**config.mk**
```make
export PLATFORM = ihp-sg13g2
export DESIGN_NAME = bank_req_demux_flat
export DESIGN_NICKNAME = d
export VERILOG_FILES = /design/src/rtl/bank_req_demux_if.sv /design/src/rtl/bank_req_demux.sv /design/src/flat_wrapper.sv
export SDC_FILE = /design/constraint.sdc
export NUM_CORES = 1
export LEC_CHECK = 0
export BUFFER_PORTS_ARGS = -buffer_cell sg13g2_buf_2
export CAP_MARGIN = 20
export CORE_MARGIN = 25
export CORE_UTILIZATION = 40
export CTS_BUF_LIST = sg13g2_buf_4
export CTS_CLUSTER_DIAMETER = 40
export CTS_CLUSTER_SIZE = 8
export DETAILED_ROUTE_END_ITERATION = 10
export MAX_ROUTING_LAYER = Metal4
export PLACE_DENSITY = 0.67
export SLEW_MARGIN = 25
export SYNTH_ARGS = -nofsm -noshare
export SYNTH_HDL_FRONTEND = slang
export SYNTH_SLANG_ARGS = --single-unit
```
**constraint.sdc**
```tcl
create_clock -name i_clk -period 1.5 [get_ports i_clk]
set_input_delay 0.15 -clock i_clk [delete_from_list [all_inputs] [get_ports i_clk]]
set_output_delay 0.15 -clock i_clk [all_outputs]
set_load 0.02 [all_outputs]
```
**src/rtl/bank_req_demux_if.sv**
```systemverilog
// Request/bank bus of the 4-bank write/request demux, including the read-return select.
// Parameters must match the bank_req_demux instance that uses it.
interface bank_req_demux_if #(
  parameter int DATA_WIDTH = 8,
  parameter int ADDR_WIDTH = 5
);
  logic                  i_valid;
  logic                  o_ready;
  logic                  i_we;
  logic [ADDR_WIDTH-1:0] i_addr;
  logic [DATA_WIDTH-1:0] i_wdata;
  logic [3:0]            o_bank_valid;
  logic [3:0]            i_bank_ready;
  logic                  o_bank_we;
  logic [ADDR_WIDTH-3:0] o_bank_addr;
  logic [DATA_WIDTH-1:0] o_bank_wdata;
  logic [1:0]            o_rsel;
  logic                  o_rsel_valid;

  modport slave (
    input  i_valid, i_we, i_addr, i_wdata, i_bank_ready,
    output o_ready, o_bank_valid, o_bank_we, o_bank_addr, o_bank_wdata, o_rsel, o_rsel_valid
  );

  modport master (
    output i_valid, i_we, i_addr, i_wdata, i_bank_ready,
    input  o_ready, o_bank_valid, o_bank_we, o_bank_addr, o_bank_wdata, o_rsel, o_rsel_valid
  );
endinterface

```
**src/rtl/bank_req_demux.sv**
```systemverilog
// Dispatches one request stream to 4 banks through a single registered stage and tracks
// which bank each read returns from. Define BANK_REQ_STATS_EN to add per-bank handshake counters.
module bank_req_demux #(
  parameter int DATA_WIDTH   = 8,
  parameter int ADDR_WIDTH   = 5,
  parameter int READ_LATENCY = 2
) (
  input  logic                  i_clk,
  input  logic                  i_rst_n,
  bank_req_demux_if.slave       bus
`ifdef BANK_REQ_STATS_EN
  ,
  output logic [63:0]           o_bank_cnt
`endif
);

  localparam int BANK_AW = ADDR_WIDTH - 2;

  localparam logic [0:0] ST_IDLE = 1'b0;
  localparam logic [0:0] ST_HOLD = 1'b1;

  logic [0:0]            state_q, state_d;
  logic [3:0]            bank_valid_q, bank_valid_d;
  logic [1:0]            bank_idx_q, bank_idx_d;
  logic                  we_q, we_d;
  logic [BANK_AW-1:0]    addr_q, addr_d;
  logic [DATA_WIDTH-1:0] wdata_q, wdata_d;

  logic [READ_LATENCY-1:0]      rsel_v_q, rsel_v_d;
  logic [READ_LATENCY-1:0][1:0] rsel_b_q, rsel_b_d;

  logic       bank_hs;
  logic       ready;
  logic       accept;
  logic [1:0] req_bank;

  assign req_bank = bus.i_addr[ADDR_WIDTH-1 -: 2];
  assign bank_hs  = (state_q == ST_HOLD) && bus.i_bank_ready[bank_idx_q];
  // Ready passes straight through from the held bank so a draining slot can refill with no bubble.
  assign ready    = (state_q == ST_IDLE) || bank_hs;
  assign accept   = bus.i_valid && ready;

  always_comb begin
    state_d      = state_q;
    bank_valid_d = bank_valid_q;
    bank_idx_d   = bank_idx_q;
    we_d         = we_q;
    addr_d       = addr_q;
    wdata_d      = wdata_q;
    if (accept) begin
      state_d      = ST_HOLD;
      bank_valid_d = 4'b0001 << req_bank;
      bank_idx_d   = req_bank;
      we_d         = bus.i_we;
      addr_d       = bus.i_addr[BANK_AW-1:0];
      wdata_d      = bus.i_wdata;
    end else if (bank_hs) begin
      state_d      = ST_IDLE;
      bank_valid_d = 4'b0000;
    end
  end

  always_comb begin
    rsel_v_d    = rsel_v_q;
    rsel_b_d    = rsel_b_q;
    rsel_v_d[0] = bank_hs && !we_q;
    rsel_b_d[0] = bank_idx_q;
    for (int i = 1; i < READ_LATENCY; i++) begin
      rsel_v_d[i] = rsel_v_q[i-1];
      rsel_b_d[i] = rsel_b_q[i-1];
    end
  end

  always_ff @(posedge i_clk or negedge i_rst_n) begin
    if (!i_rst_n) begin
      state_q      <= ST_IDLE;
      bank_valid_q <= '0;
      bank_idx_q   <= '0;
      we_q         <= 1'b0;
      addr_q       <= '0;
      wdata_q      <= '0;
      rsel_v_q     <= '0;
      rsel_b_q     <= '0;
    end else begin
      state_q      <= state_d;
      bank_valid_q <= bank_valid_d;
      bank_idx_q   <= bank_idx_d;
      we_q         <= we_d;
      addr_q       <= addr_d;
      wdata_q      <= wdata_d;
      rsel_v_q     <= rsel_v_d;
      rsel_b_q     <= rsel_b_d;
    end
  end

  assign bus.o_ready      = ready;
  assign bus.o_bank_valid = bank_valid_q;
  assign bus.o_bank_we    = we_q;
  assign bus.o_bank_addr  = addr_q;
  assign bus.o_bank_wdata = wdata_q;
  assign bus.o_rsel       = rsel_b_q[READ_LATENCY-1];
  assign bus.o_rsel_valid = rsel_v_q[READ_LATENCY-1];

`ifdef BANK_REQ_STATS_EN
  logic [3:0][15:0] cnt_q, cnt_d;

  // Counters stick at all-ones rather than wrapping.
  always_comb begin
    cnt_d = cnt_q;
    if (bank_hs && (cnt_q[bank_idx_q] != 16'hFFFF)) begin
      cnt_d[bank_idx_q] = cnt_q[bank_idx_q] + 16'd1;
    end
  end

  always_ff @(posedge i_clk or negedge i_rst_n) begin
    if (!i_rst_n) begin
      cnt_q <= '0;
    end else begin
      cnt_q <= cnt_d;
    end
  end

  assign o_bank_cnt = cnt_q;
`endif

endmodule
```
**src/flat_wrapper.sv**
```systemverilog
// flat-port wrapper written by rule: the top's interface ports become plain ports
module bank_req_demux_flat 
#(
  parameter int DATA_WIDTH   = 8,
  parameter int ADDR_WIDTH   = 5,
  parameter int READ_LATENCY = 2
)
  (i_clk, i_rst_n, bus_i_valid, bus_i_we, bus_i_addr, bus_i_wdata, bus_i_bank_ready, bus_o_ready, bus_o_bank_valid, bus_o_bank_we, bus_o_bank_addr, bus_o_bank_wdata, bus_o_rsel, bus_o_rsel_valid);
  bank_req_demux_if #(.DATA_WIDTH(DATA_WIDTH), .ADDR_WIDTH(ADDR_WIDTH)) bus_i ();
  input  logic i_clk;
  input  logic i_rst_n;
  input wire logic [$bits(bus_i.i_valid)-1:0] bus_i_valid;
  input wire logic [$bits(bus_i.i_we)-1:0] bus_i_we;
  input wire logic [$bits(bus_i.i_addr)-1:0] bus_i_addr;
  input wire logic [$bits(bus_i.i_wdata)-1:0] bus_i_wdata;
  input wire logic [$bits(bus_i.i_bank_ready)-1:0] bus_i_bank_ready;
  output wire logic [$bits(bus_i.o_ready)-1:0] bus_o_ready;
  output wire logic [$bits(bus_i.o_bank_valid)-1:0] bus_o_bank_valid;
  output wire logic [$bits(bus_i.o_bank_we)-1:0] bus_o_bank_we;
  output wire logic [$bits(bus_i.o_bank_addr)-1:0] bus_o_bank_addr;
  output wire logic [$bits(bus_i.o_bank_wdata)-1:0] bus_o_bank_wdata;
  output wire logic [$bits(bus_i.o_rsel)-1:0] bus_o_rsel;
  output wire logic [$bits(bus_i.o_rsel_valid)-1:0] bus_o_rsel_valid;
  assign bus_i.i_valid = bus_i_valid;
  assign bus_i.i_we = bus_i_we;
  assign bus_i.i_addr = bus_i_addr;
  assign bus_i.i_wdata = bus_i_wdata;
  assign bus_i.i_bank_ready = bus_i_bank_ready;
  assign bus_o_ready = bus_i.o_ready;
  assign bus_o_bank_valid = bus_i.o_bank_valid;
  assign bus_o_bank_we = bus_i.o_bank_we;
  assign bus_o_bank_addr = bus_i.o_bank_addr;
  assign bus_o_bank_wdata = bus_i.o_bank_wdata;
  assign bus_o_rsel = bus_i.o_rsel;
  assign bus_o_rsel_valid = bus_i.o_rsel_valid;
  bank_req_demux #(.DATA_WIDTH(DATA_WIDTH), .ADDR_WIDTH(ADDR_WIDTH), .READ_LATENCY(READ_LATENCY)) u_core (.i_clk(i_clk), .i_rst_n(i_rst_n), .bus(bus_i));
endmodule
```
==> impl_summary.log, run 1 <==
[metrics] fraction of layout cells with a size suffix above 1: 40.5%
[metrics] worst clock skew: 0.00543 ns
[metrics] final wirelength: 3690 um
[metrics] number of antenna violations at the first check in global routing: 0
[metrics] register bit total from synthesis: 25
[metrics] Yosys top cell by area: sg13g2_dfrbpq_1
[metrics] actual slew at the worst max-slew pin: 0.234 ns
[metrics] number of buffers added to fix hold violations after cts: 0
[metrics] Leakage: 0.142 uW
[metrics] most common cell after layout, fill and taps aside: sg13g2_buf_2
[metrics] utilization after layout: 52.7%
[metrics] sink count of the clock tree: 25
[metrics] Yosys Warn Count: 1
[metrics] final period utilization: 80.7%
[metrics] Yosys top cell area share: 65.7%
[metrics] setup repair after global routing missed its margin: false
[metrics] share of synthesized area occupied by flip-flops and latches: 65.7%
[metrics] starting DRC count in detailed routing: 91
[metrics] PortBufs: 40
[metrics] Hold Violations, Final: 0
[metrics] final-report setup violation count: 0
[metrics] power density over cell area: 861 mW/mm^2
[metrics] leftover overflow at the end of global routing: 0
[metrics] buffers inserted during post-CTS setup optimization: 0
[metrics] depth of the CTS H-tree: 2
[metrics] initial core utilization: 42.8%
[metrics] Syn Nets: 96
[metrics] detailed-router iteration count before antenna repair: 4
[metrics] maximum clock path buffer count: 2
[metrics] crit end category: register
[metrics] setup tns final: 0 ns
[metrics] critical path start-end classification: reg2reg
[metrics] # fillers: 241
[metrics] cell at the root of the clock tree: sg13g2_buf_4
[metrics] well-tap cell count: 0
[metrics] CTS tree: built
[metrics] area of the mapped netlist: 0.00186 mm^2
[metrics] ranking of synthesized cells by area: sg13g2_dfrbpq_1 (66%), sg13g2_mux2_1 (9.7%), sg13g2_mux2_2 (5.4%), sg13g2_nor4_1 (2.9%), sg13g2_a21o_1 (2.7%)
[metrics] detailed-route DRC error count: 0
[metrics] vias in the first global route: 800
[metrics] largest fanout of any net on the critical path: 8
[metrics] number of max-fanout violations in the final report: 0
[metrics] final weighted congestion in routability-driven placement: 0.647
[metrics] Global Route Usage Sum: 5.26%
[metrics] Skew-Pair Late Insertion Delay: 0.19 ns
[metrics] element type at the critical path start: register
[metrics] endpoint arrival time on the critical path: 1.29 ns
[metrics] die area: 0.0140 mm^2
[metrics] number of rows in the core area: 17
[metrics] status: complete, no violations
[metrics] core area: 0.00435 mm^2
[metrics] Peak supply drop: 3.58 mV
[metrics] total number of vias: 702
[metrics] final antenna-violating net count: 0
[metrics] antenna diode count: 0
[metrics] average via count per standard cell: 5.57
[metrics] Metal3 WL post-DR: 1800 um
[metrics] number of cells produced by synthesis: 75
[metrics] Chip Width: 118 um
[metrics] final slew viol count: 0
[metrics] floorplan die height: 118 um
[metrics] worst slew margin relative to its limit: 90.7%
[metrics] pin count of the biggest net entering global routing: 9
[metrics] total half-perimeter wirelength after legalization and detailed placement: 3010 um
[metrics] post-route minimum period: 1.21 ns
[metrics] IO Pins: 41
[metrics] maximum frequency from static timing analysis: 0.826 GHz
[metrics] length of routed wiring on Metal2: 1860 um
[metrics] Layout Nets: 146
[metrics] class of the most critical hold timing path: in2reg
[metrics] Post-Synthesis Mean Instance Area: 24.8 um^2
[metrics] clock transition at the registers of the reported paths: 0.05 ns
[metrics] clock buffer count from CTS: 5
[metrics] most frequent cells in the layout: sg13g2_buf_2 (40), sg13g2_dfrbpq_1 (25), sg13g2_mux2_1 (10)
[metrics] number of resized instances in the post-cts repair step: 0
[metrics] wire length per cell after detailed routing: 29.3 um
[metrics] global-route wire length before repair: 5550 um
[metrics] data required time of the worst path: 1.58 ns
[metrics] Layout Area Growth over Synthesis: 23.0%
[metrics] number of maximum-capacitance violations: 0
[metrics] Cell variety after synth: 17
[metrics] sum of Metal4 wire segment lengths after detailed routing: 26 um
-- where the power goes --
| group | internal (uW) | switching, uW |
|---|---|---|
| sequential | 1160 | 64.6 |
| combinational | 231 | 244 |
| clock | 129 | 140 |
-- cell families (layout without fill, tap and decap cells) --
kind of cell | count (synthesis) | after routing | share of synthesized area [%]
buffers and inverters | 6 | 57 | 4.38
AO/OA/AOI/OAI | 8 | 8 | 4.67
AND/OR/NAND/NOR | 21 | 21 | 10.1
multiplexers | 15 | 15 | 15.1
flip-flops | 25 | 25 | 65.7
-- path summary, 6_finish.rpt --
path / startpoint / to / slack [ns] / depth (start not counted)
setup / recovery: u_core.bank_idx_q[1] / u_core.bus.o_bank_wdata[4] / 0.29 / 5
hold / removal: bus_i_wdata[3] / u_core.bus.o_bank_wdata[3] / 0.15 / 2
setup reg to reg: u_core.bank_idx_q[1] / u_core.bus.o_bank_wdata[4] / 0.29 / 5
hold reg to reg: u_core.rsel_b_d[2] / u_core.bus.o_rsel[0] / 0.20 / 0
max in group asynchronous: i_rst_n / u_core.bus.o_bank_wdata[4] / 1.03 / 2
min in group asynchronous: i_rst_n / u_core.bus.o_bank_wdata[0] / 0.18 / 1
-- through the flow --
stage               total power [uW]  hold WS [ns]  setup slack, ns  instance area, um^2  std cells
finish                          1970         0.149            0.289                 2290        126
global route                    2070         0.133            0.188                 2290        126
CTS                             2000         0.143            0.276                 2290        126
detailed placement              1730         0.185            0.299                 2200        118
global placement                1720         0.185            0.383                 2200        118
floorplan                       1540         0.184            0.502                 1860         75
-- state kept, by name, indices dropped and copies added, names as in the netlist --
register / cells
u_core.bank_idx_q: 2
u_core.bus.o_bank_addr: 3
u_core.bus.o_bank_valid: 4
u_core.bus.o_bank_wdata: 8
u_core.bus.o_bank_we: 1
u_core.bus.o_rsel: 2
u_core.rsel_b_d: 2
u_core.rsel_v_q: 2
u_core.state_q: 1
-- cell usage after synthesis (all sizes together) --
cell and instances:
dfrbpq 25, mux2 15, nand2 5, nor4 5, a21o 4, inv 4
nor2 4, o21ai 3, buf 2, nand2b 2, nand3 2, nor2b 2
a21oi 1, or2 1
-- worst max-delay path, stage by stage (launching register included) --
cell and delay [ns]:
sg13g2_dfrbpq_1 0.22, sg13g2_mux2_2 0.21, sg13g2_or2_1 0.13, sg13g2_nand3_1 0.08
sg13g2_buf_1 0.23, sg13g2_mux2_1 0.21
-- cell type report --
type / instances / area, um^2 / share of cell area, %
flip-flops and latches: 25 / 1220 / 53.4
clock buffers: 5 / 72.6 / 3.17
repair buffers: 45 / 399 / 17.4
clock inverters: 3 / 16.3 / 0.713
inverters: 4 / 21.8 / 0.950
multi-input cells: 44 / 557 / 24.3
-- layer usage --
layer   vias to the layer above  track usage [%]  share of wire (%)
Metal1                      379                -                  -
Metal4                        0                0               0.71
Metal2                      319             8.75                 50
Metal5                        -                -                  0
Metal3                        4             6.61                 49
No activity file was read; power rests on OpenSTA's default activity.
==> run 2, diff against run 1 <==
clock period = 1.17 ns   (was 1.5 ns; I/O delays follow)
==> run 2 against run 1 <==
  * Sequential cell count is the same
  * Worst setup slack lost 0.22 ns
  * Critical path depth is the same
  * Clock skew shrank 0.0013 ns
  * Routed wire length shrank 2.3%
  * Sequential power grew 28%
  * Total power grew 29%
  * Global-route usage shrank 0.17 points
  * Combinational power grew 31%
  * First-iteration DRC count shrank 38%
  * Fmax grew 9.7%
  * Largest cell class unchanged
  * Highest routed layer unchanged
==> impl_summary.log, run 2 (synthesis gave the netlist of run 1 again) <==
[metrics] length of routed wiring on Metal2: 1760 um (was 1860 um)
[metrics] well-tap cell count: 0 (unchanged)
[metrics] number of max-fanout violations in the final report: 0 (unchanged)
[metrics] crit end category: register (unchanged)
[metrics] setup repair after global routing missed its margin: false (unchanged)
[metrics] antenna diode count: 0 (unchanged)
[metrics] detailed-router iteration count before antenna repair: 4 (unchanged)
[metrics] worst slew margin relative to its limit: 91.5% (was 90.7%)
[metrics] number of antenna violations at the first check in global routing: 0 (unchanged)
[metrics] most common cell after layout, fill and taps aside: sg13g2_buf_2 (unchanged)
[metrics] final weighted congestion in routability-driven placement: 0.642 (was 0.647)
[metrics] Leakage: 0.142 uW (about the same)
[metrics] post-route minimum period: 1.10 ns (was 1.21 ns)
[metrics] Metal3 WL post-DR: 1800 um (about the same)
[metrics] detailed-route DRC error count: 0 (unchanged)
[metrics] die area: 0.0140 mm^2 (unchanged)
[metrics] Fin Hold WS: 0.114 ns (was 0.149 ns)
[metrics] class of the most critical hold timing path: in2reg (unchanged)
[metrics] clock buffer count from CTS: 5 (unchanged)
[metrics] maximum clock path buffer count: 2 (unchanged)
[metrics] cell at the root of the clock tree: sg13g2_buf_4 (unchanged)
[metrics] critical path start-end classification: reg2reg (unchanged)
[metrics] initial core utilization: 42.8% (unchanged)
[metrics] grt Metal2 use: 8.62% (was 8.75%)
[metrics] # fillers: 236 (was 241)
[metrics] core area: 0.00435 mm^2 (unchanged)
[metrics] IO Pins: 41 (unchanged)
[metrics] worst setup timing slack at the placement stage: 0.0662 ns (was 0.299 ns)
[metrics] number of maximum-capacitance violations: 0 (unchanged)
[metrics] buffers inserted during post-CTS setup optimization: 0 (unchanged)
[metrics] endpoint arrival time on the critical path: 1.18 ns (was 1.29 ns)
[metrics] power density over cell area: 1100 mW/mm^2 (was 861 mW/mm^2)
[metrics] element type at the critical path start: register (unchanged)
[metrics] depth of the CTS H-tree: 2 (unchanged)
[metrics] Chip Width: 118 um (unchanged)
[metrics] Layout Area Growth over Synthesis: 23.9% (was 23.0%)
[metrics] data required time of the worst path: 1.25 ns (was 1.58 ns)
[metrics] final wirelength: 3600 um (was 3690 um)
[metrics] starting DRC count in detailed routing: 56 (was 91)
[metrics] Layout Nets: 146 (unchanged)
[metrics] worst clock skew: 0.00408 ns (was 0.00543 ns)
[metrics] wire length per cell after detailed routing: 28.6 um (was 29.3 um)
[metrics] largest fanout of any net on the critical path: 8 (unchanged)
[metrics] setup tns final: 0 ns (unchanged)
[metrics] final period utilization: 94.3% (was 80.7%)
[metrics] total half-perimeter wirelength after legalization and detailed placement: 2970 um (was 3010 um)
[metrics] Critical Path, Cell by Cell: mux2_2 -> or2_1 -> nand3_1 -> buf_4 -> mux2_1 (was mux2_2 -> or2_1 -> nand3_1 -> buf_1 -> mux2_1)
[metrics] highest-utilization routing layer at the global route stage: Metal2 (unchanged)
[metrics] Peak supply drop: 5.36 mV (was 3.58 mV)
[metrics] PnR Total Power: 2540 uW (was 1970 uW)
[metrics] GRT Metal3 Usage: 6.27% (was 6.61%)
[metrics] Hold Violations, Final: 0 (unchanged)
[metrics] vias in the first global route: 762 (was 800)
[metrics] actual slew at the worst max-slew pin: 0.214 ns (was 0.234 ns)
[metrics] Skew-Pair Late Insertion Delay: 0.19 ns (about the same)
[metrics] floorplan die height: 118 um (unchanged)
[metrics] most frequent cells in the layout: sg13g2_buf_2 (41), sg13g2_dfrbpq_1 (25), sg13g2_mux2_1 (10) (was sg13g2_buf_2 (40), sg13g2_dfrbpq_1 (25), sg13g2_mux2_1 (10))
[metrics] final slew viol count: 0 (unchanged)
[metrics] pin count of the biggest net entering global routing: 9 (unchanged)
[metrics] status: complete, no violations (unchanged)
[metrics] clock transition at the registers of the reported paths: 0.05 ns (about the same)
[metrics] Global Route Usage Sum: 5.08% (was 5.26%)
[metrics] Worst path max stage delay: 0.23 ns (about the same)
[metrics] number of flip-flops under the largest register name: 8 (unchanged)
[metrics] average via count per standard cell: 5.63 (was 5.57)
[metrics] Metal4 usage in global routing: 0% (unchanged)
[metrics] global-route wire length before repair: 5310 um (was 5550 um)
[metrics] Critical-path top delay cell: sg13g2_dfrbpq_1 (was sg13g2_buf_1)
[metrics] category of cells accounting for the largest share of critical-path delay: multiplexers (unchanged)
[metrics] total number of vias: 709 (was 702)
[metrics] sink count of the clock tree: 25 (unchanged)
[metrics] final-report setup violation count: 0 (unchanged)
[metrics] number of rows in the core area: 17 (unchanged)
[metrics] PortBufs: 40 (unchanged)
[metrics] final worst slack: 0.0668 ns (was 0.289 ns)
[metrics] combined buffer and inverter count along the critical path: 1 (unchanged)
[metrics] fraction of layout cells with a size suffix above 1: 43.7% (was 40.5%)
[metrics] sum of Metal4 wire segment lengths after detailed routing: 40 um (was 26 um)
[metrics] leftover overflow at the end of global routing: 0 (unchanged)
[metrics] final antenna-violating net count: 0 (unchanged)
[metrics] CTS tree: built (unchanged)
[metrics] maximum frequency from static timing analysis: 0.906 GHz (was 0.826 GHz)
==> run 2: per-stage QoR <==
step                      area, um^2  cells  utilization (%)
final                           2310    126             53.1
after global routing            2310    126             53.1
after CTS                       2310    126             53.0
after detailed placement        2210    118             50.8
after global placement          2210    118             50.8
after floorplan                 1860     75                -
==> run 2: layout make-up <==
type	count	area, um^2	share of cell area [%]
Inverter	4	21.8	0.943
Timing Repair Buffer	45	408	17.7
Clock inverter	3	16.3	0.708
Sequential cell	25	1220	53.1
Clock buffer	5	72.6	3.14
Multi-Input combinational cell	44	564	24.4
==> run 2: report_power, final <==
| part | internal [uW] | switching, uW |
|---|---|---|
| Sequential | 1490 | 81.3 |
| Clock | 165 | 176 |
| Combinational | 307 | 316 |
| Total | 1970 | 573 |
==> run 2: repair_timing <==
action | in CTS | in global routing
resized for setup | 2 | 1
endpoints found under the setup margin | 1 | 3
hold buffers | 0 | 0
endpoints found under the hold margin | 0 | 0
==> run 2: path summary, 6_finish.rpt <==
| kind | start | end | slack [ns] | cells past startpoint |
|---|---|---|---|---|
| min in group asynchronous | i_rst_n | u_core.bus.o_bank_we | 0.16 | 1 |
| worst max register to register | u_core.bank_idx_q[1] | u_core.bus.o_bank_wdata[6] | 0.07 | 5 |
| worst max-delay path | u_core.bank_idx_q[1] | u_core.bus.o_bank_wdata[6] | 0.07 | 5 |
| max in group asynchronous | i_rst_n | u_core.rsel_v_q[1] | 0.72 | 2 |
| worst min-delay path | bus_i_addr[0] | u_core.bus.o_bank_addr[0] | 0.11 | 2 |
| worst min register to register | u_core.rsel_b_d[2] | u_core.bus.o_rsel[0] | 0.20 | 0 |
==> run 2: per-layer routing <==
layer | vias up | part of all wire, %
Metal5 | - | 0
Metal1 | 385 | -
Metal2 | 314 | 49
Metal3 | 10 | 50
Metal4 | 0 | 1.1
